<file path="config.mk">
export PLATFORM = ihp-sg13g2
export DESIGN_NAME = rect_raster_writer
export DESIGN_NICKNAME = d
export VERILOG_FILES = /design/src/rtl/rect_raster_writer_pkg.sv /design/src/rtl/rect_raster_writer_shape.sv /design/src/rtl/rect_raster_writer.sv
export SDC_FILE = /design/constraint.sdc
export NUM_CORES = 1
export LEC_CHECK = 0
export BUFFER_PORTS_ARGS = -buffer_cell sg13g2_buf_1
export CORE_MARGIN = 25
export CORE_UTILIZATION = 45
export DETAILED_ROUTE_END_ITERATION = 8
export PLACE_DENSITY = 0.62
export SETUP_SLACK_MARGIN = 0.3
export SLEW_MARGIN = 20
export SYNTH_ARGS = -nofsm -noshare
export SYNTH_HDL_FRONTEND = slang
export SYNTH_SLANG_ARGS = --single-unit
</file>
<file path="constraint.sdc">
create_clock -name Clck -period 13.45 [get_ports Clck]
set_input_delay 2.0175 -clock Clck [delete_from_list [all_inputs] [get_ports Clck]]
set_output_delay 2.0175 -clock Clck [all_outputs]
set_load 0.05 [all_outputs]
</file>
<file path="src/rtl/rect_raster_writer_pkg.sv">
// Shared mode codes, FSM encoding and default screen/colour widths for the rectangle rasteriser.
`default_nettype none

package rect_raster_writer_pkg;

   localparam int SCR_WIDTH_BITS  = 8;
   localparam int SCR_HEIGHT_BITS = 7;
   localparam int COLOR_SIZE      = 3;

   localparam logic [1:0] MODE_FILL  = 2'd0;
   localparam logic [1:0] MODE_DISC  = 2'd1;
   localparam logic [1:0] MODE_FRAME = 2'd2;

   typedef enum logic [2:0] {
      ST_IDLE   = 3'd0,
      ST_LOAD   = 3'd1,
      ST_STROBE = 3'd2,
      ST_GAP    = 3'd3,
      ST_NEXT   = 3'd4,
      ST_DONE   = 3'd5
   } state_t;

endpackage

`default_nettype wire

</file>
<file path="src/rtl/rect_raster_writer_shape.sv">
// rect_shape_test: combinational inside test for the current cursor against the latched job bounds.
`default_nettype none

module rect_shape_test
   import rect_raster_writer_pkg::*;
#(
   parameter int X_BITS = SCR_WIDTH_BITS,
   parameter int Y_BITS = SCR_HEIGHT_BITS
) (
   input  logic [1:0]        mode_i,
   input  logic [X_BITS-1:0] x_i,
   input  logic [X_BITS-1:0] x_start_i,
   input  logic [X_BITS-1:0] x_end_i,
   input  logic [X_BITS-1:0] x_last_i,
   input  logic [Y_BITS-1:0] y_i,
   input  logic [Y_BITS-1:0] y_start_i,
   input  logic [Y_BITS-1:0] y_end_i,
   input  logic [Y_BITS-1:0] y_last_i,
   output logic              inside_o
);

   localparam int M_BITS = (X_BITS > Y_BITS) ? X_BITS : Y_BITS;
   localparam int P_BITS = 2 * M_BITS + 5;

   logic [X_BITS-1:0]        x_off, w, w_m1;
   logic [Y_BITS-1:0]        y_off, h, h_m1;
   logic [M_BITS-1:0]        w_m, h_m, r;
   logic signed [X_BITS+1:0] dx;
   logic signed [Y_BITS+1:0] dy;
   logic signed [P_BITS-1:0] dx_p, dy_p, dist_sq;
   logic [P_BITS-1:0]        r_p, r_sq;
   logic                     on_edge;

   // Doubled offsets from the centre keep the disc test exact for even and odd sizes.
   always_comb begin
      x_off   = x_i - x_start_i;
      y_off   = y_i - y_start_i;
      w       = x_end_i - x_start_i;
      h       = y_end_i - y_start_i;
      w_m1    = w - X_BITS'(1);
      h_m1    = h - Y_BITS'(1);
      dx      = $signed({1'b0, x_off, 1'b0}) - $signed({2'b00, w_m1});
      dy      = $signed({1'b0, y_off, 1'b0}) - $signed({2'b00, h_m1});
      dx_p    = {{(P_BITS-X_BITS-2){dx[X_BITS+1]}}, dx};
      dy_p    = {{(P_BITS-Y_BITS-2){dy[Y_BITS+1]}}, dy};
      w_m     = M_BITS'(w);
      h_m     = M_BITS'(h);
      r       = (w_m < h_m) ? w_m : h_m;
      r_p     = P_BITS'(r);
      r_sq    = r_p * r_p;
      dist_sq = dx_p * dx_p + dy_p * dy_p;
      on_edge = (x_i == x_start_i) || (x_i == x_last_i) ||
                (y_i == y_start_i) || (y_i == y_last_i);
      case (mode_i)
         MODE_DISC:  inside_o = ($unsigned(dist_sq) <= r_sq);
         MODE_FRAME: inside_o = on_edge;
         default:    inside_o = 1'b1;
      endcase
   end

endmodule

`default_nettype wire

</file>
<file path="src/rtl/rect_raster_writer.sv">
// rect_raster_writer: walks a rectangle in raster order and issues held write strobes for the
// pixels selected by the fill/disc/frame shape test, ending each job with a done pulse.
`default_nettype none

module rect_raster_writer
   import rect_raster_writer_pkg::*;
#(
   parameter int X_BITS     = SCR_WIDTH_BITS,
   parameter int Y_BITS     = SCR_HEIGHT_BITS,
   parameter int COLOR_BITS = COLOR_SIZE,
   parameter int WE_HOLD    = 3
) (
   input  logic                     Clck,
   input  logic                     Reset,
   input  logic                     start,
   input  logic [X_BITS-1:0]        x_start,
   input  logic [X_BITS-1:0]        x_end,
   input  logic [Y_BITS-1:0]        y_start,
   input  logic [Y_BITS-1:0]        y_end,
   input  logic [1:0]               mode,
   input  logic [COLOR_BITS-1:0]    color,
   output logic                     ready,
   output logic                     busy,
   output logic                     done,
   output logic [X_BITS-1:0]        paint_x_co,
   output logic [Y_BITS-1:0]        paint_y_co,
   output logic [COLOR_BITS-1:0]    color_output,
   output logic                     print_enable,
   output logic [X_BITS+Y_BITS-1:0] pixels_written
);

   localparam int PW_BITS = X_BITS + Y_BITS;

   state_t                 state_q;
   logic                   ready_q, busy_q, done_q, pe_q;
   logic [3:0]             hold_q;
   logic [X_BITS-1:0]      x_q, xs_q, xe_q, x_last_q;
   logic [Y_BITS-1:0]      y_q, ys_q, ye_q, y_last_q;
   logic [COLOR_BITS-1:0]  col_q;
   logic [1:0]             mode_q;
   logic [PW_BITS-1:0]     pw_q;
   logic                   degenerate_d, inside_d;

   assign degenerate_d = (x_end <= x_start) || (y_end <= y_start);

   rect_shape_test #(
      .X_BITS (X_BITS),
      .Y_BITS (Y_BITS)
   ) u_shape (
      .mode_i    (mode_q),
      .x_i       (x_q),
      .x_start_i (xs_q),
      .x_end_i   (xe_q),
      .x_last_i  (x_last_q),
      .y_i       (y_q),
      .y_start_i (ys_q),
      .y_end_i   (ye_q),
      .y_last_i  (y_last_q),
      .inside_o  (inside_d)
   );

   always_ff @(posedge Clck) begin
      if (!Reset) begin
         state_q  <= ST_IDLE;
         ready_q  <= 1'b1;
         busy_q   <= 1'b0;
         done_q   <= 1'b0;
         pe_q     <= 1'b0;
         hold_q   <= 4'd0;
         x_q      <= '0;
         y_q      <= '0;
         col_q    <= '0;
         pw_q     <= '0;
         mode_q   <= MODE_FILL;
         xs_q     <= '0;
         xe_q     <= '0;
         x_last_q <= '0;
         ys_q     <= '0;
         ye_q     <= '0;
         y_last_q <= '0;
      end else begin
         done_q <= 1'b0;
         case (state_q)
            ST_IDLE: begin
               if (start) begin
                  ready_q <= 1'b0;
                  busy_q  <= 1'b1;
                  pw_q    <= '0;
                  mode_q  <= mode;
                  xs_q    <= x_start;
                  xe_q    <= x_end;
                  ys_q    <= y_start;
                  ye_q    <= y_end;
                  if (degenerate_d) begin
                     done_q  <= 1'b1;
                     state_q <= ST_DONE;
                  end else begin
                     // The cursor doubles as the memory coordinate, so LOAD sees it immediately.
                     x_q      <= x_start;
                     y_q      <= y_start;
                     col_q    <= color;
                     x_last_q <= x_end - X_BITS'(1);
                     y_last_q <= y_end - Y_BITS'(1);
                     state_q  <= ST_LOAD;
                  end
               end
            end
            ST_LOAD: begin
               if (inside_d) begin
                  pe_q    <= 1'b1;
                  hold_q  <= 4'(WE_HOLD - 1);
                  pw_q    <= pw_q + PW_BITS'(1);
                  state_q <= ST_STROBE;
               end else begin
                  state_q <= ST_NEXT;
               end
            end
            ST_STROBE: begin
               if (hold_q == 4'd0) begin
                  pe_q    <= 1'b0;
                  state_q <= ST_GAP;
               end else begin
                  hold_q <= hold_q - 4'd1;
               end
            end
            ST_GAP: begin
               state_q <= ST_NEXT;
            end
            ST_NEXT: begin
               if ((x_q == x_last_q) && (y_q == y_last_q)) begin
                  done_q  <= 1'b1;
                  state_q <= ST_DONE;
               end else if (x_q == x_last_q) begin
                  x_q     <= xs_q;
                  y_q     <= y_q + Y_BITS'(1);
                  state_q <= ST_LOAD;
               end else begin
                  x_q     <= x_q + X_BITS'(1);
                  state_q <= ST_LOAD;
               end
            end
            ST_DONE: begin
               busy_q  <= 1'b0;
               ready_q <= 1'b1;
               state_q <= ST_IDLE;
            end
            default: begin
               pe_q    <= 1'b0;
               busy_q  <= 1'b0;
               ready_q <= 1'b1;
               state_q <= ST_IDLE;
            end
         endcase
      end
   end

   assign ready          = ready_q;
   assign busy           = busy_q;
   assign done           = done_q;
   assign paint_x_co     = x_q;
   assign paint_y_co     = y_q;
   assign color_output   = col_q;
   assign print_enable   = pe_q;
   assign pixels_written = pw_q;

endmodule

`default_nettype wire

</file>
Word-level counts from Yosys, hierarchy flattened
Cells that the tools add are included.
Operators by class
  multiplexer cells: 35
  multiply operators: 3
  reduce and logical (&&, ||, !) cells: 21
  equality and inequality tests: 18
  $lt $le $gt $ge: 4
  bitwise gates (word level): 3
  $add $sub $neg: 15
Operators with widths (count)
  8-bit two-way mux: 5
  15-bit two-way mux: 2
  15-bit one-hot mux with 2 select lines: 1
  7-bit two-way mux: 4
  21-bit adder: 1
  21-bit by 16-bit less-or-equal comparator with 1-bit output: 1
  10-bit by 10-bit multiplier with 20-bit output: 1
  9-bit by 9-bit multiplier with 18-bit output: 1
  8-bit equality test: 2
  8-bit by 8-bit multiplier with 16-bit output: 1
  8-bit one-hot mux with 2 select lines: 1
  8-bit by 1-bit subtractor with 8-bit output, second input constant: 2
  8-bit subtractor: 2
  15-bit by 1-bit adder with 15-bit output, second input constant: 1
  3-bit two-way mux: 5
  3-bit one-hot mux with 5 select lines: 1
  7-bit equality test: 2
  2-bit inequality test, second input constant: 7
  7-bit one-hot mux with 2 select lines: 1
  7-bit by 1-bit subtractor with 7-bit output, second input constant: 2
  7-bit subtractor: 2
  3-bit AND reduction: 4
  9-bit by 8-bit subtractor with 10-bit output: 1
  8-bit by 7-bit subtractor with 9-bit output: 1
  other kinds (26): 48
Word-level totals
  register bits: 91
  output and inout port bits: 37
  input bits: 38

Depth between registers and ports, before layout
Gate-level depths: netlist of the first run.
  depth after elaboration: 9
  depth in mapped cells: 46
  gate-level depth less buffers: 28

Hierarchy
Synthesis of the first run repeated with hierarchy kept, for this count alone.
Unflattened totals
  cell total of the unflattened synthesis: 3297
  area, all modules: 36877.0 um2
By module, submodules not included
  rect_shape_test: area each 27134.0 um2, cells each 2671, instances 1
  rect_raster_writer: area each 9743.1 um2, cells each 626, instances 1

Least setup slack after synthesis of the first run
OpenSTA, ideal clock, no wires.
  path type: register to register
  start: register xs_q[0]
  end: register pw_q[2], in the netlist pixels_written[2]
  data required time: 13.330 ns
  arrival: 5.063 ns
  period minus slack after synthesis: 5.183 ns
  setup slack: 8.267 ns
  cell stages (with the launch flop): 41
  library setup time: 0.120 ns
  path buffers: 12
  cell sequence: dfrbpq_1 -> buf_16 -> nor2b_2 -> buf_4 -> a221oi_1 -> buf_8 -> o21ai_1 -> buf_4 -> and3_1 -> buf_2 -> nor4_2 -> or3_1 -> buf_8 -> a221oi_1 -> or3_1 -> buf_2 -> a221oi_1 -> buf_1 -> [5 not listed] -> xor2_1 -> xnor2_1 -> xor2_1 -> xnor2_1 -> xor2_1 -> xnor2_1 -> a21oi_2 -> or3_1 -> buf_4 -> and4_1 -> or4_1 -> a22oi_1 -> a221oi_1 -> buf_4 -> or4_1 -> and2_2 -> buf_8 -> a21o_1
Between the ends
  cells in the longest elaborated chain, start to end: 9
  elaborated cells between the ends (all ways): 17
  classes of those cells: 5 x add/sub; 2 x mul; 2 x order compare; 2 x eq/ne; 2 x mux; 4 x reduce/logical
RTL lines
  start, declared: RTL line rect_raster_writer.sv:37  | logic [X_BITS-1:0] x_q, xs_q, xe_q, x_last_q;
  start signal, assigned: RTL line rect_raster_writer.sv:90  | xs_q <= x_start;
  8-bit subtractor: RTL line rect_raster_writer_shape.sv:38  | w = x_end_i - x_start_i;
  8-bit by 1-bit subtractor with 8-bit output: RTL line rect_raster_writer_shape.sv:40  | w_m1 = w - X_BITS'(1);
  9-bit by 8-bit subtractor with 10-bit output: RTL line rect_raster_writer_shape.sv:42  | dx = $signed({1'b0, x_off, 1'b0}) - $signed({2'b00, w_m1});
  10-bit by 10-bit multiplier with 20-bit output: RTL line rect_raster_writer_shape.sv:51  | dist_sq = dx_p * dx_p + dy_p * dy_p;
  21-bit adder: RTL line rect_raster_writer_shape.sv:51
  21-bit by 16-bit less-or-equal comparator with 1-bit output: RTL line rect_raster_writer_shape.sv:55  | MODE_DISC: inside_o = ($unsigned(dist_sq) <= r_sq);
  1-bit one-hot mux with 2 select lines (*): RTL line rect_raster_writer_shape.sv:54  | case (mode_i)
  2-bit inequality test (no source line) (*)
  3-bit AND reduction (no source line) (*)
  end signal, assigned: RTL line rect_raster_writer.sv:112  | pw_q <= pw_q + PW_BITS'(1);
  end, declared: RTL line rect_raster_writer.sv:41  | logic [PW_BITS-1:0] pw_q;
Mark *: on every way between the ends. The rest lies on a longest branch, timed or not.
A chain may end at the register's enable or synchronous reset.

Worst setup path after layout of the first run
  start: register xs_q[1]
  end: register pw_q[5], in the netlist pixels_written[5]
Same word-level chain as after synthesis.

==> results.toml, run 1 <==
[grt]
antenna_found_initial = 0
grt_pass1_wl_mm = 137
grt_start_max_net_pins = 17
grt_usage = 0.0991
grt_pass1_vias = 21400
overflow = 0

[floorplan]
core-area_um2 = 78800
start_util = 0.456
die-height_um = 333
n_tap_cell = 0
fp.dieW_um = 333
die_area_um2 = 111000
rows = 74
ios = 75

[synth]
synthCells = 3289
synthFlopType = "dfrbpq_1"
post_synth.cell_area_avg_um2 = 10.9
yosysWarnings = 1
yosysMostFrequentCell = "buf_1"
synth.top_cell.area_share = 0.124
synth-seq-area-share = 0.124
syn-cell-area_um2 = 36000
ys_ff_latch = 91
synth_commonest_cells = "buf_1 (360), nand2_1 (332), o21ai_1 (313)"
synth_top_cell_by_area = "dfrbpq_1"
ys_top_cells_by_area = "dfrbpq_1 (12%), o21ai_1 (7.9%), xnor2_1 (7.9%)"
synth_cell_type_count = 39

[worst_hold_path]
whs_path_depth = 2
hp-class = "register to register"

[timing]
timing.final.crit_share = 0.537
worst_slack_ps = 6230
finalHoldViolations = 0
finalClockSkew_ps = 9.35
min_period_ps = 7220
setup_violations = 0
setup_tns_ps = 0
fmax_mhz = 138
slew_headroom = 0.743
slew_violations = 0
rsz0062_at_grt = "no"
tightest_slew_ps = 645
drv_fanout = 1

[routing]
via_per_inst = 7.18
wire_per_inst_um = 27.3
drtPass1Iterations = 5
vias = 22900
ant_nets = 0
drt_iter0_markers = 1904
drc_errors = 0
wl_mm = 87.2

[worst_setup_path]
path_buf_inv = 2
crit_path_end_kind = "register"
cp_max_fo = 8
startpoint = "xs_q[1]$_SDFFE_PN0P_"
critical_path_arrival_ps = 7330
path_class = "register to register"
cp_top_family = "compound AO/OA/AOI/OAI gates"
crit_slowest_cell = "a221oi_1"
crit_end = "pixels_written[5]$_SDFFE_PN0P_"
start_kind = "register"
ff2ff_setup_slack_ps = 6230
worstPathRequired_ps = 13560
worst-path-stages = 29
r2r_cells = 29
critPathMaxStageDelay_ps = 570
reg2reg_from = "xs_q[1]$_SDFFE_PN0P_"
rr_endpoint = "pixels_written[5]$_SDFFE_PN0P_"

[finish]
final_cell_area_um2 = 35400
layout-drive-gt1-share = 0.0147
area_growth_pct = -1.68
fill_cells = 5082
regArea_um2 = 4460
diodes = 0
fin_cells = 3197
multi_input_area_um2 = 27200
final_nets = 3232

[clock_tree]
ctsResizeCount = 0
clock_latency_ps = 220
clk_pin_slew_worst_paths_ps = 20
cts_sinks = 91
postCtsHoldBufs = 0
cts-root-buf = "buf_16"
cts_max_level = 4
clockBufferDepth = 2
cts_tree = "done"
cts_setup_buffers = 0
cts_buffers = 17

[job]
drv_cap = 0

[run_status]
outcome = "finished with violations"
failed_checks = "fanout limit"

[place]
dp_cells = 3175
dp_hpwl_mm = 72.4
io_buffers = 74
place_area_um2 = 34600
gp_congestion = 0.529
post-place-ws_ps = 6370
-- flip-flops by register name (all words and copies together), names as in the netlist, 8 cells and up --
| register | count |
|---|---|
| paint_x_co | 8 |
| xs_q | 8 |
| xe_q | 8 |
| x_last_q | 8 |
| pixels_written | 15 |
-- layer usage --
layer | up-vias | wire length [um] | global-route usage
Metal1 | 11200 | - | -
Metal2 | 10600 | 43200 | 0.253
Metal3 | 1136 | 37200 | 0.149
Metal4 | 40 | 6410 | 0.00407
Metal5 | - | 364 | 0.000399
-- cells in the final DEF (no fill, tap or decap), types with 106 or more instances in the layout --
master    instances
nand3_1         143
xnor2_1         195
nor3_1          123
nor2_1          298
nand2_1         332
a221oi_1        106
o21ai_1         313
a21oi_1         251
buf_1           264
-- worst min-delay path: cells and delay by family (launching register included) --
family,cells,cell delay (ps)
simple gates,1,40
compound gates,1,50
flops,1,170
-- worst min-delay path by stage --
stage | startpoint | to | slack, ps
6_report | mode_q[1]$_SDFFE_PN0P_ | mode_q[1]$_SDFFE_PN0P_ | 300
3_3_place_gp | mode_q[1]$_SDFFE_PN0P_ | mode_q[1]$_SDFFE_PN0P_ | 290
3_5_place_dp | mode_q[1]$_SDFFE_PN0P_ | mode_q[1]$_SDFFE_PN0P_ | 290
2_1_floorplan | hold_q[3]$_SDFFE_PN0P_ | hold_q[3]$_SDFFE_PN0P_ | 270
5_1_grt | mode_q[1]$_SDFFE_PN0P_ | mode_q[1]$_SDFFE_PN0P_ | 310
4_1_cts | mode_q[1]$_SDFFE_PN0P_ | mode_q[1]$_SDFFE_PN0P_ | 300
-- cell families (layout without fill, tap and decap cells) --
group / count (synthesis) / count (layout) / share of synthesized area
buf+inv: 534 / 352 / 0.121
xor+xnor: 283 / 283 / 0.114
simple gates: 1467 / 1467 / 0.365
mux: 57 / 57 / 0.0288
compound gates: 856 / 856 / 0.247
other cells: 1 / 91 / 0.000202
flops: 91 / 91 / 0.124
-- final cells by class --
cell class                 instances  area share
sequential                        91       0.126
timing repair buffer             264      0.0542
inverter                          66      0.0102
tie                               91      0.0187
multi-input combinational       2663       0.768
clock buffer                      17      0.0218
clock inverter                     5    0.000770
-- stage by stage --
step	util	hold slack (ps)
global route	0.449	313
global placement	0.438	288
floorplan	-	272
finish	0.449	298
detailed placement	0.438	291
CTS	0.449	298
Power of run 1 is left out: the tool's default activity adds up to more than one toggle a clock period on the data nets, which glitch-free logic cannot reach.
==> run 2, diff against run 1 <==
clock period = 7.5 ns   (was 13.45 ns; I/O delays follow)
==> results.toml, run 2 (synthesis gave the netlist of run 1 again) <==
[run_status]
outcome = "finished with violations"
failed_checks = "fanout limit"

[job]
drv_cap = 0

[routing]
via_per_inst = 7.13
wl_mm = 87.6
vias = 23000
drt_iter0_markers = 2027
wl_metal2_mm = 43.6
wire_per_inst_um = 27.2
ant_nets = 0
wl_metal4_mm = 6.09
drc_errors = 0
drtPass1Iterations = 7
wl_metal3_mm = 37.7

[finish]
most-common-layout-cells = "nand2_1 (332), o21ai_1 (313), nor2_1 (298), buf_1 (279), a21oi_1 (251)"
layout-drive-gt1-share = 0.0171
multi_input_area_um2 = 27200
diodes = 0
area_growth_pct = -1.08
final_common_cell = "nand2_1"
largest_reg_flops = 15
regArea_um2 = 4460
final_nets = 3255
fill_cells = 5131

[place]
gp_congestion = 0.538
io_buffers = 74
dp_hpwl_mm = 72.8

[worst_setup_path]
crit_path_end_kind = "register"
r2r_cells = 33
ff2ff_setup_slack_ps = 900
crit_slowest_cell = "nor4_1"
path_class = "register to register"
cp_max_fo = 8
critPathMaxStageDelay_ps = 470
worstPathRequired_ps = 7610
start_kind = "register"
reg2reg_from = "xs_q[1]$_SDFFE_PN0P_"
rr_endpoint = "pixels_written[6]$_SDFFE_PN0P_"
critical_path_arrival_ps = 6710

[timing]
setup_violations = 0
finalHoldViolations = 0
slew_violations = 0
min_period_ps = 6600
slew_headroom = 0.785
timing.final.crit_share = 0.880
setup_tns_ps = 0
drv_fanout = 1
fmax_mhz = 152
tightest_slew_ps = 539
rsz0062_at_grt = "no"
finalClockSkew_ps = 10.1

[clock_tree]
clock_latency_ps = 220
postCtsHoldBufs = 0
cts_setup_buffers = 0
ctsResizeCount = 0
cts_max_level = 4
clockBufferDepth = 2
cts-root-buf = "buf_16"
cts_tree = "done"
clk_pin_slew_worst_paths_ps = 20
cts_sinks = 91
cts_buffers = 17

[grt]
grt_pass1_wl_mm = 138
grt_usage = 0.0996
antenna_found_initial = 0
grt_pass1_vias = 21500
overflow = 0
grt_start_max_net_pins = 17

[worst_hold_path]
whs_path_depth = 2
worstHoldStart = "hold_q[3]$_SDFFE_PN0P_"
hp-class = "register to register"
holdPathEnd = "hold_q[3]$_SDFFE_PN0P_"

[floorplan]
rows = 74
ios = 75
core-area_um2 = 78800
n_tap_cell = 0
die_area_um2 = 111000
die-height_um = 333
start_util = 0.456
fp.dieW_um = 333
-- run 2: changes by cell type in the layout (fill, tap and decap cells not counted) --
cell / before / now
buf_1: 264 / 279
buf_2: 0 / 5
buf_8: 0 / 2
buf_4: 0 / 1
-- run 2: worst max path at each step --
stage / startpoint / end / slack, ps / cells past startpoint
final: xs_q[1]$_SDFFE_PN0P_ / pixels_written[6]$_SDFFE_PN0P_ / 900 / 33
after global routing: xs_q[1]$_SDFFE_PN0P_ / pixels_written[11]$_SDFFE_PN0P_ / 370 / 32
after CTS: xs_q[1]$_SDFFE_PN0P_ / pixels_written[6]$_SDFFE_PN0P_ / 530 / 32
after detailed placement: xs_q[1]$_SDFFE_PN0P_ / pixels_written[11]$_SDFFE_PN0P_ / 540 / 32
after global placement: xs_q[1]$_SDFFE_PN0P_ / pixels_written[6]$_SDFFE_PN0P_ / 830 / 32
after floorplan: xs_q[0]$_SDFFE_PN0P_ / pixels_written[2]$_SDFFE_PN0P_ / 2320 / 40
-- run 2: worst max-delay path, delay by kind of cell, from the launching register on --
kind / cells / cell delay [ps]
AND/OR/NAND/NOR: 12 / 2630
multiplexers: 2 / 500
buffers and inverters: 6 / 940
flip-flops: 1 / 230
XOR/XNOR: 1 / 190
AO/OA/AOI/OAI: 12 / 1980
-- run 2: layer usage --
layer	track usage	part of all wire
Metal2	0.252	0.50
Metal4	0.00418	0.070
Metal5	0.000521	0.0033
Metal3	0.152	0.43
-- run 2: area by class of cell --
| class | count | share of cell area |
|---|---|---|
| Clock inverter | 5 | 0.000765 |
| Tie cell | 91 | 0.0186 |
| Clock buffer | 17 | 0.0217 |
| Inverter | 66 | 0.0102 |
| Multi-Input combinational cell | 2663 | 0.764 |
| Sequential cell | 91 | 0.125 |
| Timing Repair Buffer | 287 | 0.0599 |
-- run 2: stage by stage --
stage                util  setup WS (ps)  std cells  hold slack, ps  instance area, um^2
floorplan               -           2320       3379             272                36600
global placement    0.439            828       3181             284                34600
detailed placement  0.439            541       3181             291                34600
CTS                 0.449            532       3203             300                35400
global route        0.451            368       3220             310                35600
finish              0.451            900       3220             301                35600
Power of run 2 is left out for the same reason.
==> run 3, diff against run 2 <==
BUFFER_PORTS_ARGS = default   (was -buffer_cell sg13g2_buf_1)
CORE_ASPECT_RATIO = 1.25   (was default)
CTS_BUF_LIST = sg13g2_buf_4 sg13g2_buf_8   (was default)
DONT_BUFFER_PORTS = 1   (was default)
PLACE_DENSITY = 0.61   (was 0.62)
==> results.toml, run 3 (synthesis gave the netlist of run 1 again) <==
[timing]
setup_violations = 0
timing.final.crit_share = 0.892
fmax_mhz = 150
rsz0062_at_grt = "no"
slew_violations = 0
setup_tns_ps = 0
drv_fanout = 1
min_period_ps = 6690
slew_headroom = 0.773
finalClockSkew_ps = 10.7
tightest_slew_ps = 570
finalHoldViolations = 0

[worst_hold_path]
worstHoldStart = "state_q[1]$_SDFFE_PN0P_"
hp-class = "register to register"

[finish]
diodes = 0
final_common_cell = "nand2_1"
layout-drive-gt1-share = 0.0162
final_nets = 3179
fill_cells = 5176
most-common-layout-cells = "nand2_1 (332), o21ai_1 (313), nor2_1 (298), a21oi_1 (251), buf_1 (207)"
largest_reg_flops = 15
area_growth_pct = -3.70

[floorplan]
die_area_um2 = 111000
rows = 83
ios = 75
core-area_um2 = 79100
n_tap_cell = 0
start_util = 0.455
die-height_um = 366
fp.dieW_um = 303

[clock_tree]
cts-root-buf = "buf_8"
cts_max_level = 4
clockBufferDepth = 2
cts_sinks = 91
postCtsHoldBufs = 0
cts_buffers = 17
clock_latency_ps = 240
cts_tree = "done"
clk_pin_slew_worst_paths_ps = 30

[worst_setup_path]
ff2ff_setup_slack_ps = 810
start_kind = "register"
startpoint = "xs_q[1]$_SDFFE_PN0P_"
critPathMaxStageDelay_ps = 440
rr_endpoint = "pixels_written[8]$_SDFFE_PN0P_"
crit_path_end_kind = "register"
crit_top_cell = "buf_1"
worstPathRequired_ps = 7620
crit_end = "pixels_written[8]$_SDFFE_PN0P_"
cp_max_fo = 8
reg2reg_from = "xs_q[1]$_SDFFE_PN0P_"
critical_path_arrival_ps = 6810
crit_slowest_cell = "nor4_1"
r2r_cells = 34
path_class = "register to register"

[routing]
drt_iter0_markers = 2044
drtPass1Iterations = 5
via_per_inst = 7.32
vias = 23000
wl_mm = 87.9
wire_per_inst_um = 28.0
wl_metal2_mm = 45.8
wl_metal3_mm = 34.4
wl_metal4_mm = 7.69
drc_errors = 0
ant_nets = 0

[run_status]
failed_checks = "fanout limit"
outcome = "finished with violations"

[grt]
grt_usage = 0.100
overflow = 0
grt_start_max_net_pins = 17
grt_pass1_vias = 20700
antenna_found_initial = 0
grt_pass1_wl_mm = 137

[place]
dp_hpwl_mm = 73.4
gp_congestion = 0.539
io_buffers = 0

[job]
drv_cap = 0
==> run 3: critical path: cells and delay by family, from the launching register on <==
kind | cells | cell delay (ps)
buffers and inverters | 6 | 960
flip-flops | 1 | 240
multiplexers | 1 | 210
AO/OA/AOI/OAI | 10 | 1480
AND/OR/NAND/NOR | 16 | 3490
XOR/XNOR | 1 | 200
==> run 3: how the worst min path moves through the flow <==
stage / end / slack [ps] / cells after the start
floorplan: hold_q[3]$_SDFFE_PN0P_ / 270 / 2
detailed placement: done$_SDFF_PN0_ / 280 / 1
global placement: mode_q[1]$_SDFFE_PN0P_ / 290 / 2
global route: done$_SDFF_PN0_ / 320 / 1
finish: done$_SDFF_PN0_ / 300 / 1
CTS: done$_SDFF_PN0_ / 300 / 1
==> run 3: final cells by class <==
class	count	area, um^2	area share
inverter	66	361	0.0104
sequential	91	4460	0.129
multi-input combinational	2663	27200	0.784
timing repair buffer	211	1560	0.0450
tie	91	660	0.0191
clock buffer	17	401	0.0116
clock inverter	5	27.2	0.000786
==> run 3: what timing repair did <==
item | 4_1_cts | 5_1_grt
setup buffers | 0 | 13
setup endpoints to repair | 0 | 21
resized for setup | 0 | 0
==> run 3: layer usage <==
metal,global-route usage,part of all wire,vias to the layer above
Metal1,-,-,11000
Metal2,0.274,0.52,10700
Metal3,0.136,0.39,1211
Metal4,0.00788,0.087,9
Metal5,0,0.00061,-
==> run 3: per-stage QoR <==
step                      instance area [um^2]  std cells   util  hold WS (ps)  setup WS (ps)
after floorplan                          36600       3379      -           272           2320
after global placement                   34100       3109  0.431           288            883
after detailed placement                 34100       3109  0.431           283            648
after CTS                                34500       3131  0.436           300            637
after global routing                     34600       3144  0.438           318            302
final                                    34600       3144  0.438           297            812
Power of run 3 is left out for the same reason.
